--- config.mk ---
export PLATFORM = asap7
export DESIGN_NAME = jstk_responder
export DESIGN_NICKNAME = d
export VERILOG_FILES = /design/src/rtl/jstk_pkg.sv /design/src/rtl/spi_sync_edge.sv /design/src/rtl/jstk_responder.sv
export SDC_FILE = /design/constraint.sdc
export NUM_CORES = 1
export LEC_CHECK = 0
export BUFFER_PORTS_ARGS = -buffer_cell BUFx2_ASAP7_75t_R
export CELL_PAD_IN_SITES_DETAIL_PLACEMENT = 0
export CELL_PAD_IN_SITES_GLOBAL_PLACEMENT = 1
export CORE_ASPECT_RATIO = 0.9
export CORE_MARGIN = 2.5
export CORE_UTILIZATION = 35
export CORNER = TC
export CTS_CLUSTER_DIAMETER = 40
export DETAILED_ROUTE_END_ITERATION = 10
export PLACE_DENSITY_LB_ADDON = 0.1
export SETUP_SLACK_MARGIN = 20.0
export SYNTH_ARGS = -nofsm -noshare
export SYNTH_HDL_FRONTEND = slang
export SYNTH_HIERARCHICAL = 1
export SYNTH_MINIMUM_KEEP_SIZE = 0
export SYNTH_SLANG_ARGS = --single-unit
--- constraint.sdc ---
# times in ps, capacitances in fF
create_clock -name clk -period 270 [get_ports clk]
set_input_delay 40.5 -clock clk [delete_from_list [all_inputs] [get_ports clk]]
set_output_delay 40.5 -clock clk [all_outputs]
set_load 0.5 [all_outputs]
--- src/rtl/jstk_pkg.sv ---
// jstk_pkg: shared constants, FSM state type and TX frame packing for the
// PmodJSTK responder (jstk_responder).
// Contents:
//   JSTK_FRAME_BYTES / JSTK_FRAME_BITS  frame geometry (5 bytes, 40 bits)
//   JSTK_LED_CMD_PREFIX                 upper six bits of a valid LED command
//   JSTK_BTN_*                          bit positions inside `buttons`
//   jstk_state_t                        responder FSM states
//   jstk_tx_frame()                     builds the 40-bit TX word, byte 0 in [39:32]
package jstk_pkg;

    localparam int         JSTK_FRAME_BYTES    = 5;
    localparam int         JSTK_FRAME_BITS     = 40;
    localparam logic [5:0] JSTK_LED_CMD_PREFIX = 6'b100000;

    localparam int JSTK_BTN_STICK = 0;
    localparam int JSTK_BTN_1     = 1;
    localparam int JSTK_BTN_2     = 2;

    typedef enum logic [1:0] {
        IDLE  = 2'd0,
        SHIFT = 2'd1,
        DONE  = 2'd2
    } jstk_state_t;

    // Byte order on the wire: x[7:0], x[9:8], y[7:0], y[9:8], buttons.
    function automatic logic [39:0] jstk_tx_frame(input logic [9:0] x,
                                                  input logic [9:0] y,
                                                  input logic [2:0] btn);
        return {x[7:0], 6'b0, x[9:8],
                y[7:0], 6'b0, y[9:8],
                5'b0, btn[JSTK_BTN_2], btn[JSTK_BTN_1], btn[JSTK_BTN_STICK]};
    endfunction

endpackage

--- src/rtl/spi_sync_edge.sv ---
// spi_sync_edge: STAGES-deep synchronizer for an asynchronous pin, followed by
// a one-flop edge detector on the synchronized level.
// Ports:
//   clk, rst  fabric clock, synchronous active-high reset
//   din       asynchronous input pin
//   rise      one-cycle pulse on a synchronized 0->1 transition
//   fall      one-cycle pulse on a synchronized 1->0 transition
// The chain and the edge flop both reset to 0, so a pin that is already low
// at reset produces no fall pulse; only a genuine high->low later does.
module spi_sync_edge #(
    parameter int STAGES = 2
) (
    input  logic clk,
    input  logic rst,
    input  logic din,
    output logic rise,
    output logic fall
);

    logic [STAGES-1:0] chain;
    logic              prev;

    always_ff @(posedge clk) begin
        if (rst) begin
            chain <= '0;
            prev  <= 1'b0;
        end else begin
            chain[0] <= din;
            for (int i = 1; i < STAGES; i++) chain[i] <= chain[i-1];
            prev <= chain[STAGES-1];
        end
    end

    assign rise = chain[STAGES-1] & ~prev;
    assign fall = ~chain[STAGES-1] & prev;

endmodule

--- src/rtl/jstk_responder.sv ---
// jstk_responder: SPI mode-0 responder emulating the PmodJSTK joystick.
// Answers each 40-bit frame with a snapshot of x/y/buttons and decodes the
// LED command carried in the first received byte.
// Ports:
//   clk, rst      fabric clock, synchronous active-high reset
//   SS            slave select, active low
//   SCLK, MOSI    SPI clock and initiator data
//   MISO          responder data, MSB first
//   x_pos, y_pos  10-bit joystick position, sampled at SS fall
//   buttons       {BTN2, BTN1, stick click}
//   led           last committed LED command
//   frame_done    one-cycle pulse when the 40th SCLK rise is processed
// Configuration macro: JSTK_RESPONDER_LED_EN compiles in the RX shift
// register, command decode and led register; without it led is 2'b00 and
// MOSI is ignored.
module jstk_responder
    import jstk_pkg::*;
#(
    parameter int SYNC_STAGES = 2
) (
    input  logic       clk,
    input  logic       rst,
    input  logic       SS,
    input  logic       SCLK,
    input  logic       MOSI,
    output logic       MISO,
    input  logic [9:0] x_pos,
    input  logic [9:0] y_pos,
    input  logic [2:0] buttons,
    output logic [1:0] led,
    output logic       frame_done
);

    localparam int BIT_W  = $clog2(JSTK_FRAME_BITS + 1);
    localparam int BYTE_W = $clog2(JSTK_FRAME_BYTES + 1);

    logic ss_rise, ss_fall, sclk_rise, sclk_fall;

    spi_sync_edge #(.STAGES(SYNC_STAGES)) u_ss_sync (
        .clk  (clk),
        .rst  (rst),
        .din  (SS),
        .rise (ss_rise),
        .fall (ss_fall)
    );

    spi_sync_edge #(.STAGES(SYNC_STAGES)) u_sclk_sync (
        .clk  (clk),
        .rst  (rst),
        .din  (SCLK),
        .rise (sclk_rise),
        .fall (sclk_fall)
    );

    jstk_state_t       state;
    logic [39:0]       tx;
    logic [BIT_W-1:0]  bit_cnt;
    logic [BYTE_W-1:0] byte_cnt;
    logic              miso_r;
    logic              frame_done_r;
    logic              last_rise;
    logic [39:0]       tx_load;

    assign tx_load   = jstk_tx_frame(x_pos, y_pos, buttons);
    assign last_rise = (bit_cnt == BIT_W'(JSTK_FRAME_BITS - 1));

    always_ff @(posedge clk) begin
        if (rst) begin
            state        <= IDLE;
            tx           <= '0;
            bit_cnt      <= '0;
            byte_cnt     <= '0;
            miso_r       <= 1'b0;
            frame_done_r <= 1'b0;
        end else begin
            frame_done_r <= 1'b0;
            case (state)
                IDLE: begin
                    miso_r <= 1'b0;
                    if (ss_fall) begin
                        tx       <= tx_load;
                        bit_cnt  <= '0;
                        byte_cnt <= '0;
                        miso_r   <= tx_load[39];
                        state    <= SHIFT;
                    end
                end
                SHIFT: begin
                    // SS release beats a coincident SCLK rise.
                    if (ss_rise) begin
                        miso_r <= 1'b0;
                        state  <= IDLE;
                    end else if (sclk_rise) begin
                        bit_cnt <= bit_cnt + 1'b1;
                        if (bit_cnt[2:0] == 3'd7) byte_cnt <= byte_cnt + 1'b1;
                        // frame_done is raised on the same edge that counts
                        // the 40th rise, keeping it SYNC_STAGES+1 clk after
                        // the pin edge.
                        if (last_rise) begin
                            frame_done_r <= 1'b1;
                            miso_r       <= 1'b0;
                            state        <= DONE;
                        end
                    end else if (sclk_fall) begin
                        tx     <= {tx[38:0], 1'b0};
                        miso_r <= tx[38];
                    end
                end
                DONE: begin
                    miso_r <= 1'b0;
                    if (ss_rise) state <= IDLE;
                end
                default: state <= IDLE;
            endcase
        end
    end

    assign MISO       = miso_r;
    assign frame_done = frame_done_r;

`ifdef JSTK_RESPONDER_LED_EN
    logic [SYNC_STAGES-1:0] mosi_sync;
    logic [7:0]             rx_byte;
    logic [7:0]             rx_next;
    logic                   cmd_pend;
    logic [1:0]             cmd_led;
    logic [1:0]             led_r;

    // MOSI runs through the same depth as SCLK so the bit seen with a
    // sclk_rise pulse is the one that was on the pin at the SCLK edge.
    assign rx_next = {rx_byte[6:0], mosi_sync[SYNC_STAGES-1]};

    always_ff @(posedge clk) begin
        if (rst) begin
            mosi_sync <= '0;
            rx_byte   <= '0;
            cmd_pend  <= 1'b0;
            cmd_led   <= 2'b00;
            led_r     <= 2'b00;
        end else begin
            mosi_sync[0] <= MOSI;
            for (int i = 1; i < SYNC_STAGES; i++) mosi_sync[i] <= mosi_sync[i-1];

            if (state == IDLE && ss_fall) begin
                rx_byte  <= '0;
                cmd_pend <= 1'b0;
            end else if (state == SHIFT && ss_rise) begin
                cmd_pend <= 1'b0;
            end else if (state == SHIFT && sclk_rise) begin
                rx_byte <= rx_next;
                if (byte_cnt == '0 && bit_cnt[2:0] == 3'd7 &&
                    rx_next[7:2] == JSTK_LED_CMD_PREFIX) begin
                    cmd_pend <= 1'b1;
                    cmd_led  <= rx_next[1:0];
                end
                if (last_rise && cmd_pend) led_r <= cmd_led;
            end
        end
    end

    assign led = led_r;
`else
    logic unused_mosi;
    assign unused_mosi = MOSI;
    assign led         = 2'b00;
`endif

endmodule
Word level (Yosys, flattened, before mapping):

Cells that the tools add are included.

* register bits after elaboration: 55
* word-level logic and storage cells: 63
* output and inout port bits: 4
* input port bits: 28

* mux-type cells: 22
* reductions and logical operators: 8
* bitwise operators: 10
* equal/unequal tests: 13
* add/subtract/negate cells: 1

Operators with widths (count)
* 39-bit 2-to-1 mux: 4
* 39-bit one-hot mux with 2 select lines: 1
* 6-bit 2-to-1 mux: 3
* 2-bit != test, second input constant: 6
* 6-bit one-hot mux with 2 select lines: 1
* 2-bit 2-to-1 mux: 5
* 4-bit != test, second input constant: 2
* 4-bit AND reduction: 2
* 6-bit by 1-bit adder with 6-bit output, second input constant: 1
* 6-bit equality test, second input constant: 1
* 1-bit 2-to-1 mux: 6
* 3-bit != test, second input constant: 2
* 1-bit inverter: 6
* 2-bit one-hot mux with 3 select lines: 1
* 5-bit AND reduction: 1
* 1-bit bitwise AND: 4
* 4-bit OR reduction: 1
* 1-bit one-hot mux with 3 select lines: 1
* 3-bit AND reduction: 1
* 3-bit nonzero test: 1
* 2-bit by 1-bit equality test with 1-bit output, second input constant: 1
* 2-bit equality test, second input constant: 1
* 2-bit zero test: 1
* 2-bit nonzero test: 1

Longest topological paths before layout:

Gate-level depths: netlist of run 1.

* word-level depth: 6
* mapped depth: 9
* mapped depth without buffers: 7

Hierarchy:

Netlist of run 1, hierarchy kept.

Modules (own cells, without submodules)
* jstk_responder: area each 35.488 µm², instances 1, seq. area each 14.288 µm², cells an instance 255
* spi_sync_edge: area each 1.545 µm², instances 2, seq. area each 0.875 µm², cells an instance 10

Worst setup path after synthesis of run 1:

OpenSTA, ideal clock, no wires.

* kind: reg-to-reg
* start point: reg u_ss_sync.chain[1]
* end point: reg tx[18]
* clock period less this slack: 264.7 ps
* stages on the path, launching flop included: 10
* path buffers: 2
* library setup time: 21.1 ps
* required time: 248.9 ps
* arrival: 243.6 ps
* slack: 5.3 ps
* cells stage by stage: DFFHQNx1 INVx2 AND2x4 NOR2x2 AND4x1 BUFx6f OR2x6 BUFx6f OA211x2 AOI211x1

* elaborated cells on any way between the ends: 6
* classes of those cells: eq/ne (2); bitwise (3); reduce/logical (1)

RTL lines
* from (decl): RTL line spi_sync_edge.sv:20 `logic [STAGES-1:0] chain;`
* from (signal assigned): RTL line spi_sync_edge.sv:25 `chain <= '0;`
* 1-bit bitwise AND: RTL line spi_sync_edge.sv:34 `assign rise = chain[STAGES-1] & ~prev;`
* named net ss_rise: RTL line jstk_responder.sv:37 `logic ss_rise, ss_fall, sclk_rise, sclk_fall;`
* 2-bit != test (no source line)
* 5-bit AND reduction (no source line)
* to (signal assigned): RTL line jstk_responder.sv:81 `tx <= tx_load;`
* to (signal assigned): RTL line jstk_responder.sv:105 `tx <= {tx[38:0], 1'b0};`
* to (decl): RTL line jstk_responder.sv:56 `logic [39:0] tx;`

The timed path passes the listed nets, and every way through them passes these cells.
A chain may end at the register's enable or synchronous reset.

Worst setup path in the final report of run 1:

* start point: reg u_sclk_sync.chain[1]
* end point: reg tx[38]

* elaborated cells on any way between the ends: 6
* classes of those cells: eq/ne (2); bitwise (3); reduce/logical (1)

RTL lines (RTL line)
* from (decl): spi_sync_edge.sv:20
* from (signal assigned): spi_sync_edge.sv:25
* 1-bit bitwise AND: spi_sync_edge.sv:34
* named net sclk_rise: jstk_responder.sv:37
* 2-bit != test (no source line)
* 5-bit AND reduction (no source line)

The timed path passes the listed nets, and every way through them passes these cells.

==> results_dict.tcl, run 1 <==
set metrics [dict create \
    max_freq_ghz 3.86 \
    skew_ps 3.28 \
    syn_area_um2 38.6 \
    synthArstFlopShare_pct 0 \
    rsz0062_at_grt "true" \
    synth_top_cell_area_share_pct 41.6 \
    synth-seq-cells 55 \
    timing.critical_path.cells "INVx2 -> AND2x4 -> NOR2x2 -> AND4x2 -> BUFx6f -> OR2x6 -> OA211x2 -> AOI211x1" \
    wl_per_cell_um 1.89 \
    ant_nets 0 \
    fillers 558 \
    cts_buffer_depth 2 \
    path_buf_inv 2 \
    hpwlAfterDp_um 455 \
    hold_ws_ps 13.5 \
    arrival_ps 304 \
    irDropWorstVdd_mv 4.41 \
    gp_congestion 0.510 \
    p_total_uw 418 \
    avgSynthCellArea_um2 0.140 \
    drt_iter0_markers 53 \
    crit_family "simple AND/OR/NAND/NOR gates" \
    power.leakage_nw 42.2 \
    netlist_top_cells_count "DFFHQNx1, OR3x1, NAND2x1" \
    path_max_fanout 6 \
    yosys_warnings 34 \
    placementRows 36 \
    design.core.area_um2 107 \
    cts_buffers 5 \
    crit_path_top_delay_cell "DFFHQNx1" \
    via_per_inst 6.35 \
    initial_core_util_pct 36.0 \
    drc 0 \
    start_kind "register" \
    path_class "reg -> reg" \
    ys.flop_type "DFFHQNx1" \
    clk_pin_slew_ps 28 \
    synth.most_common_cell "DFFHQNx1" \
    yosysUniqueCellTypes 30 \
    period_share_pct 96.1 \
    io_buffers 28 \
    seq_area_um2 16.0 \
    htreeDepth 2 \
    wl_m2_um 339 \
    max_stage_delay_ps 61 \
    wl_m3_um 337 \
    grt_pass1_wl_mm 1.20 \
    fin_crit_ps 259 \
    fp.dieW_um 16.1 \
    io_pins 32 \
    area_growth_pct 17.0 \
    end_kind "register" \
    tns_ps 0 \
    min_path_type "in -> reg" \
    cts_num_sinks 55 \
    slew_headroom_pct 71.3 \
    grt_max_degree 42 \
    overflow 0 \
    grt_use_total_pct 3.77 \
    hold_viol_final 0 \
    wl_m4_um 39 \
    worstPathRequired_ps 314 \
    antenna_cells 0 \
    grt_pass1_vias 2428 \
    slew_violations 0 \
    ys_top_cells_by_area "DFFHQNx1, AOI211x1, OR3x1, OA211x2, AOI21x1" \
    cts_root_buf "BUFx4" \
    routed_wirelength_um 739 \
    worstSkewPairLatency_ps 59 \
    worstMarginPinSlew_ps 91.9 \
    ys_seq_area_share_pct 41.6 \
    drt-pass1-iter-count 4 \
    die_y_um 15.0 \
    die_area_um2 240 \
    finalSetupViolCount 0 \
    synth_top_area_cell "DFFHQNx1" \
    powerDensity_nw_per_um2 9250 \
    cts_tree "built" \
    via_count 2484 \
    fin_nets 346 \
    outcome "finished, final reports clean" \
    synthCells 275 \
    drive_above_1_share_pct 37.6 \
    multi_input_area_um2 20.3 \
    cap_violations 0 \
]
[power breakdown]
part	internal, mW	total (mW)	switching, mW
sequential	0.246	0.249	0.00312
clock	0.0510	0.125	0.0738
combinational	0.0208	0.0437	0.0229
[registers in the layout, summed over array words and instances, names as in the netlist]
| signal | count |
|---|---|
| MISO | 1 |
| bit_cnt | 6 |
| frame_done | 1 |
| state | 2 |
| tx | 39 |
| u_sclk_sync/chain | 2 |
| u_sclk_sync/prev | 1 |
| u_ss_sync/chain | 2 |
| u_ss_sync/prev | 1 |
[worst register-to-register path, delay by kind of cell, from the launching register on]
family | cells | stage delay [ps]
buffers and inverters | 2 | 39
and+or+nand+nor | 4 | 92
AOI/OAI and AO/OA | 2 | 53
DFF | 1 | 61
[cell type report]
| class | instances | area share [%] |
|---|---|---|
| tap | 72 | 4.65 |
| timing repair buffer | 56 | 11.0 |
| inverter | 17 | 1.87 |
| sequential | 55 | 35.5 |
| multi-input combinational | 181 | 45.0 |
| tie | 2 | 0.194 |
| clock buffer | 8 | 1.81 |
[kinds of logic after synthesis]
logic type             share of synthesized area, %
AND/OR/NAND/NOR                                23.5
other                                         0.113
buffers and inverters                          7.94
XOR/XNOR                                      0.416
flip-flops                                     41.6
AO/OA/AOI/OAI                                  26.5
[layer usage]
layer  GRT usage [%]  up-vias  part of all wire, %
M7                 0        -                    0
M6                 0        0                    0
M5              1.18        0                  3.1
M4              1.24       20                  5.3
M3              7.04       87                   46
M2              8.86     1328                   46
M1                 -     1049                    -
[metrics by stage]
| stage | utilization [%] | std cells | setup slack [ps] | instance area (um2) |
|---|---|---|---|---|
| 2_1_floorplan | - | 276 | 6.82 | 38.9 |
| 3_3_place_gp | 39.6 | 370 | 1.07 | 42.4 |
| 3_5_place_dp | 39.6 | 370 | 1.66 | 42.4 |
| 4_1_cts | 41.7 | 389 | 9.14 | 44.6 |
| 5_1_grt | 42.2 | 391 | -0.613 | 45.1 |
| 6_report | 42.2 | 391 | 10.6 | 45.1 |
[final timing paths]
check / start / to / slack (ps) / cells after the start
setup / recovery: u_sclk_sync/chain[1] / tx[38] / 11 / 8
hold / removal: rst / bit_cnt[4] / 14 / 2
setup reg to reg: u_sclk_sync/chain[1] / tx[38] / 11 / 8
hold reg to reg: u_sclk_sync/chain[0] / u_sclk_sync/chain[1] / 49 / 1
[layout by cell type (no fill, tap or decap), types with 3 or more instances in the layout]
master | Yosys | final
AO21x1 | 6 | 6
INVx1 | 12 | 11
INVx2 | 4 | 5
OA211x2 | 22 | 22
NOR2x2 | 2 | 3
NOR2x1 | 13 | 13
BUFx6f | 4 | 8
AOI211x1 | 22 | 22
BUFx4f | 2 | 3
BUFx4 | 0 | 5
DFFHQNx1 | 55 | 55
OR3x1 | 40 | 40
OR4x1 | 3 | 3
OR2x6 | 1 | 4
AND2x4 | 4 | 4
NAND2x1 | 24 | 23
BUFx3 | 2 | 17
OA21x2 | 8 | 8
AOI21x1 | 18 | 18
BUFx2 | 17 | 31
[repair_timing]
action | 4_1_cts | 5_1_grt
resized for setup | 8 | 9
endpoints found under the setup margin | 43 | 45
gates cloned | 4 | 0
setup buffers | 5 | 2
endpoints found under the hold margin | 2 | 0
hold buffers | 2 | 0
pin swaps | 4 | 5
Note: power is estimated with default switching activity, not from simulation.
==> run 2, diff against run 1 <==
- CTS_CLUSTER_SIZE: not set -> 28
- SYNTH_HIERARCHICAL: 1 -> not set
- SYNTH_MINIMUM_KEEP_SIZE: 0 -> not set
==> run 2 against run 1 <==
  * Area after synthesis is 0.64% lower
  * First-iteration DRC count rose by 13%
  * Power increased by 5.4%
  * Highest routed layer unchanged
  * Clock power up 3%
  * Wire length increased by 5.1%
  * Non-clock buffer count rose by 14
  * Final cell count increased by 1.8%
  * Global-route usage rose by 0.18 points
  * Via count grew 3.3%
  * Register-to-register slack improved by 4 ps
==> results_dict.tcl, run 2 <==
set metrics [dict create \
    gp_congestion 0.524 \
    intPower_uw 334 \
    hold_end "u_ss_sync.prev" \
    drc 0 \
    placementRows 36 \
    m3_usage_pct 7.31 \
    fin_crit_ps 256 \
    cts_buffer_depth 2 \
    worstMarginPinSlew_ps 107 \
    drt-pass1-iter-count 2 \
    cts_num_sinks 55 \
    dp_slack_ps 6.82 \
    power_frac_seq_pct 57.7 \
    grt_use_total_pct 3.95 \
    synth.most_common_cell "DFFHQNx1" \
    max_stage_delay_ps 71 \
    initial_core_util_pct 36.0 \
    yosysUniqueCellTypes 28 \
    reg2reg_from "state[1]" \
    utilization_pct 43.5 \
    m2_usage_pct 9.64 \
    reg2reg_to "tx[31]" \
    path_max_fanout 6 \
    crit_path_top_delay_cell "DFFHQNx2" \
    via_count 2567 \
    final_cell_mix "DFFHQNx1, OA211x2, BUFx2" \
    cts_buffers 5 \
    p_clk_share_pct 29.4 \
    cap_violations 0 \
    crit_family "compound AO/OA/AOI/OAI gates" \
    worstPathRequired_ps 315 \
    p_total_uw 440 \
    skew_ps 4.04 \
    min_path_type "in -> reg" \
    arrival_ps 300 \
    io_buffers 28 \
    drt_iter0_markers 60 \
    switching_share_pct 24.1 \
    ys_top_cells_by_area "DFFHQNx1, AOI211x1, OA211x2, NAND2x1, AOI21x1" \
    avgSynthCellArea_um2 0.141 \
    largest_register_ffs 39 \
    ff2ff_path_depth 6 \
    outcome "finished, final reports clean" \
    hpwlAfterDp_um 478 \
    fp.dieW_um 16.0 \
    finalSetupViolCount 0 \
    r2r_setup_slack_ps 14 \
    via_per_inst 6.45 \
    worstSkewPairLatency_ps 59 \
    dpl-instance-area_um2 42.7 \
    final_area_um2 46.3 \
    die_y_um 14.9 \
    hold_viol_final 0 \
    tns_ps 0 \
    path_buf_inv 2 \
    io_pins 32 \
    grt_max_degree 40 \
    syn_area_um2 38.3 \
    cts_root_buf "BUFx4" \
    ys.flop_type "DFFHQNx1" \
    synth_top_cell_area_share_pct 41.8 \
    design.core.area_um2 107 \
    gr-usage-m4_pct 1.24 \
    final_common_cell "DFFHQNx1" \
    end_kind "register" \
    reg_top3 "tx x39, bit_cnt x6" \
    rsz0062_at_grt "true" \
    grt_pass1_wl_mm 1.27 \
    synth-seq-cells 55 \
    irDropWorstVdd_mv 4.02 \
    wl_per_cell_um 1.95 \
    path_class "reg -> reg" \
    area_growth_pct 20.8 \
    clk_pin_slew_ps 30 \
    overflow 0 \
    die_area_um2 239 \
    slew_headroom_pct 66.6 \
    ys_seq_area_share_pct 41.8 \
    htreeDepth 2 \
    p_switching_uw 106 \
    slew_violations 0 \
    crit_top_cell "BUFx6f" \
    grt_busiest_layer "M2" \
    fin_nets 354 \
    largest-register "tx" \
    timing.critical_path.cells "BUFx6f -> OA211x2 -> AO21x2 -> BUFx6f -> OR3x1 -> AOI21x1" \
    synth_top_area_cell "DFFHQNx1" \
    max_freq_ghz 3.91 \
    start_kind "register" \
    fin_ws_ps 14.4 \
    yosys_warnings 1 \
    routed_wirelength_um 777 \
    powerDensity_nw_per_um2 9500 \
    grt_pass1_vias 2446 \
    period_share_pct 94.7 \
    pwr-share-comb_pct 12.9 \
    holdPathStages 2 \
    synthCells 271 \
    cts_tree "built" \
    synthArstFlopShare_pct 0 \
    hold_start "rst" \
    drive_above_1_share_pct 43.9 \
    ant_nets 0 \
    netlist_top_cells_count "DFFHQNx1, OA211x2, NAND2x1" \
    power.leakage_nw 45.7 \
    antenna_cells 0 \
]
[run 2: cell types whose count changed after synthesis, moves of 3 or more]
cell	before	now
BUFx2	17	12
NAND2x1	24	28
AND2x4	4	0
OR3x1	40	23
NOR2x1	13	7
INVx2	4	0
AND2x2	2	6
OAI21x1	1	4
OA211x2	22	31
OR2x2	2	18
OA21x2	8	0
BUFx3	2	8
[run 2: through the flow]
| step | hold slack (ps) | instances |
|---|---|---|
| final | 7.29 | 398 |
| after global routing | 8.27 | 398 |
| after CTS | 8.11 | 395 |
| after detailed placement | 49.3 | 370 |
| after global placement | 49.4 | 370 |
| after floorplan | 46.5 | 272 |
[run 2: logic make-up (layout without fill, tap and decap cells)]
family                 after synthesis  in the layout  share of synthesized area [%]
other                                1              2                          0.114
flip-flops                          55             55                           41.8
AO/OA/AOI/OAI                       86             87                           29.4
buffers and inverters               38             91                           7.30
AND/OR/NAND/NOR                     91             91                           21.3
[run 2: cell type report]
class	instances	area (um2)
fill	549	60.2
multi-input combinational	178	19.7
sequential	55	16.1
timing repair buffer	70	6.91
tap	72	2.10
clock buffer	7	0.831
inverter	14	0.671
tie	2	0.0875
[run 2: what timing repair did]
| item | 4_1_cts | 5_1_grt |
|---|---|---|
| setup buffers | 11 | 3 |
| gates cloned | 5 | 0 |
| pin swaps | 4 | 9 |
| gates resized for setup | 18 | 6 |
| endpoints found under the hold margin | 2 | 0 |
| setup endpoints to repair | 43 | 41 |
| hold buffers | 2 | 0 |
[run 2: worst max-delay path by stage]
| stage | end | cells after the start | from | slack (ps) |
|---|---|---|---|---|
| floorplan | bit_cnt[4] | 6 | state[1] | 5 |
| global placement | bit_cnt[4] | 5 | state[0] | 6 |
| detailed placement | tx[19] | 7 | state[0] | 7 |
| CTS | tx[26] | 6 | state[1] | 16 |
| global route | tx[10] | 6 | state[1] | 8 |
| finish | tx[31] | 6 | state[1] | 14 |
[run 2: power groups by stage]
| stage | Clock (mW) | Combinational, mW | Sequential [mW] |
|---|---|---|---|
| floorplan | 0 | 0.0373 | 0.264 |
| global placement | 0 | 0.0484 | 0.265 |
| detailed placement | 0 | 0.0482 | 0.265 |
| CTS | 0.134 | 0.0557 | 0.254 |
| global route | 0.140 | 0.0601 | 0.254 |
| finish | 0.129 | 0.0566 | 0.254 |
[run 2: routing by layer]
layer	part of all wire, %	wire, um	vias to the layer above
M3	46	360	89
M7	0	0	-
M4	5.3	41	23
M5	2.7	21	0
M1	-	-	1072
M6	0	0	0
M2	45	353	1383
==> run 3, diff against run 2 <==
- clock period: 270 -> 275 ps (I/O delays scaled with it)
==> run 3 against run 2 <==
  * Non-clock buffer count down 14
  * Largest cell class unchanged
  * Largest power group unchanged
  * First-iteration DRC count decreased by 5.0%
  * Critical path type unchanged
  * Sequential cell count is the same
  * Critical endpoint is now bit_cnt[4]
==> results_dict.tcl, run 3 (same netlist as run 2, synthesis figures left out) <==
set metrics [dict create \
    outcome "finished, final reports clean" \
    path_max_fanout 9 \
    min_path_type "in -> reg" \
    hpwlAfterDp_um 483 \
    die_y_um 14.9 \
    slew_violations 0 \
    powerDensity_nw_per_um2 9520 \
    period_share_pct 93.6 \
    cts_buffers 5 \
    die_area_um2 239 \
    cp.depth 5 \
    fin_nets 339 \
    holdPathStages 2 \
    final_area_um2 44.4 \
    crit_family "simple AND/OR/NAND/NOR gates" \
    dpl-instance-area_um2 42.3 \
    drt-pass1-iter-count 4 \
    worstMarginPinSlew_ps 96.8 \
    grt_pass1_vias 2354 \
    grt_pass1_wl_mm 1.17 \
    clk_pin_slew_ps 29 \
    slew_headroom_pct 69.7 \
    worstSkewPairLatency_ps 59 \
    rsz0062_at_grt "true" \
    reg_top3 "tx x39, bit_cnt x6" \
    fin_crit_ps 257 \
    start_kind "register" \
    path_class "reg -> reg" \
    crit_path_top_delay_cell "DFFHQNx1" \
    grt_max_degree 40 \
    cts_root_buf "BUFx4" \
    initial_core_util_pct 36.0 \
    tns_ps 0 \
    timing.critical_path.cells "INVx1 -> OR4x2 -> AO32x2 -> OR4x1 -> AOI21x1" \
    cts_buffer_depth 2 \
    cap_violations 0 \
    final_common_cell "DFFHQNx1" \
    seq_area_um2 16.1 \
    gp_congestion 0.505 \
    drive_above_1_share_pct 41.0 \
    io_buffers 28 \
    io_pins 32 \
    overflow 0 \
    max_freq_ghz 3.89 \
    drc 0 \
    end_kind "register" \
    multi_input_area_um2 19.5 \
    ff2ff_path_depth 5 \
    antenna_cells 0 \
    final_cell_mix "DFFHQNx1, OA211x2, BUFx2" \
    fp.dieW_um 16.0 \
    cts_num_sinks 55 \
    skew_ps 3.85 \
    hold_viol_final 0 \
    wl_per_cell_um 1.88 \
    power.leakage_nw 41.4 \
    irDropWorstVdd_mv 3.39 \
    largest-register "tx" \
    worstPathRequired_ps 320 \
    arrival_ps 302 \
    largest_register_ffs 39 \
    grt_use_total_pct 3.62 \
    htreeDepth 2 \
    routed_wirelength_um 721 \
    fillers 542 \
    placementRows 36 \
    cts_tree "built" \
    area_growth_pct 15.9 \
    max_stage_delay_ps 60 \
    design.core.area_um2 107 \
    via_per_inst 6.63 \
    finalSetupViolCount 0 \
    path_buf_inv 1 \
    drt_iter0_markers 57 \
    ant_nets 0 \
    via_count 2544 \
]
[run 3: changes by cell type in the layout (fill, tap and decap cells not counted)]
cell	previous run	this run
BUFx16f	1	0
AO32x1	1	0
NAND2x2	1	0
BUFx6f	12	6
BUFx2	30	31
INVx2	2	1
NAND2x1	27	28
BUFx3	25	16
BUFx4f	1	3
INVx1	11	12
[run 3: repair_timing]
action / 4_1_cts / 5_1_grt
hold buffers: 2 / 0
cloned: 1 / 0
setup endpoints to repair: 42 / 39
setup buffers: 5 / 2
resized for setup: 12 / 2
pin swaps: 0 / 1
hold endpoints to repair: 2 / 0
[run 3: area by class of cell]
cell class	count	share of cell area [%]
tie cells	2	0.197
well taps	72	4.72
inverters	14	1.48
flip-flops and latches	55	36.1
multi-input cells	177	43.8
clock buffers	8	1.84
repair buffers	56	11.8
[run 3: power breakdown]
part           internal, mW  switching, mW  leakage [nW]  total (mW)
Sequential            0.245        0.00440          12.2       0.249
Clock                0.0500         0.0732         0.938       0.123
Combinational        0.0239         0.0264          28.3      0.0504
Total                 0.319          0.104          41.4       0.423
[run 3: final timing paths]
check	startpoint	to	slack, ps
setup reg to reg	state[0]	bit_cnt[4]	18
hold / removal	rst	bit_cnt[4]	9
hold reg to reg	u_sclk_sync.chain[0]	u_sclk_sync.chain[1]	49
setup / recovery	state[0]	bit_cnt[4]	18
[run 3: stage by stage]
| stage | total power [mW] | utilization, % | hold WS, ps | std cells | setup WS [ps] |
|---|---|---|---|---|---|
| floorplan | 0.296 | - | 47.3 | 272 | 10.2 |
| global placement | 0.306 | 39.7 | 49.2 | 366 | 9.67 |
| detailed placement | 0.306 | 39.7 | 49.4 | 366 | 11.8 |
| CTS | 0.428 | 41.5 | 7.94 | 382 | 15.1 |
| global route | 0.437 | 41.7 | 8.21 | 384 | 9.08 |
| finish | 0.423 | 41.7 | 8.69 | 384 | 17.7 |
[run 3: metal layers]
metal / wire length (um) / track usage, %
M2: 348 / 9.14
M3: 315 / 6.28
M4: 40 / 1.39
M5: 16 / 0.874
M6: 0 / 0
M7: 0 / 0
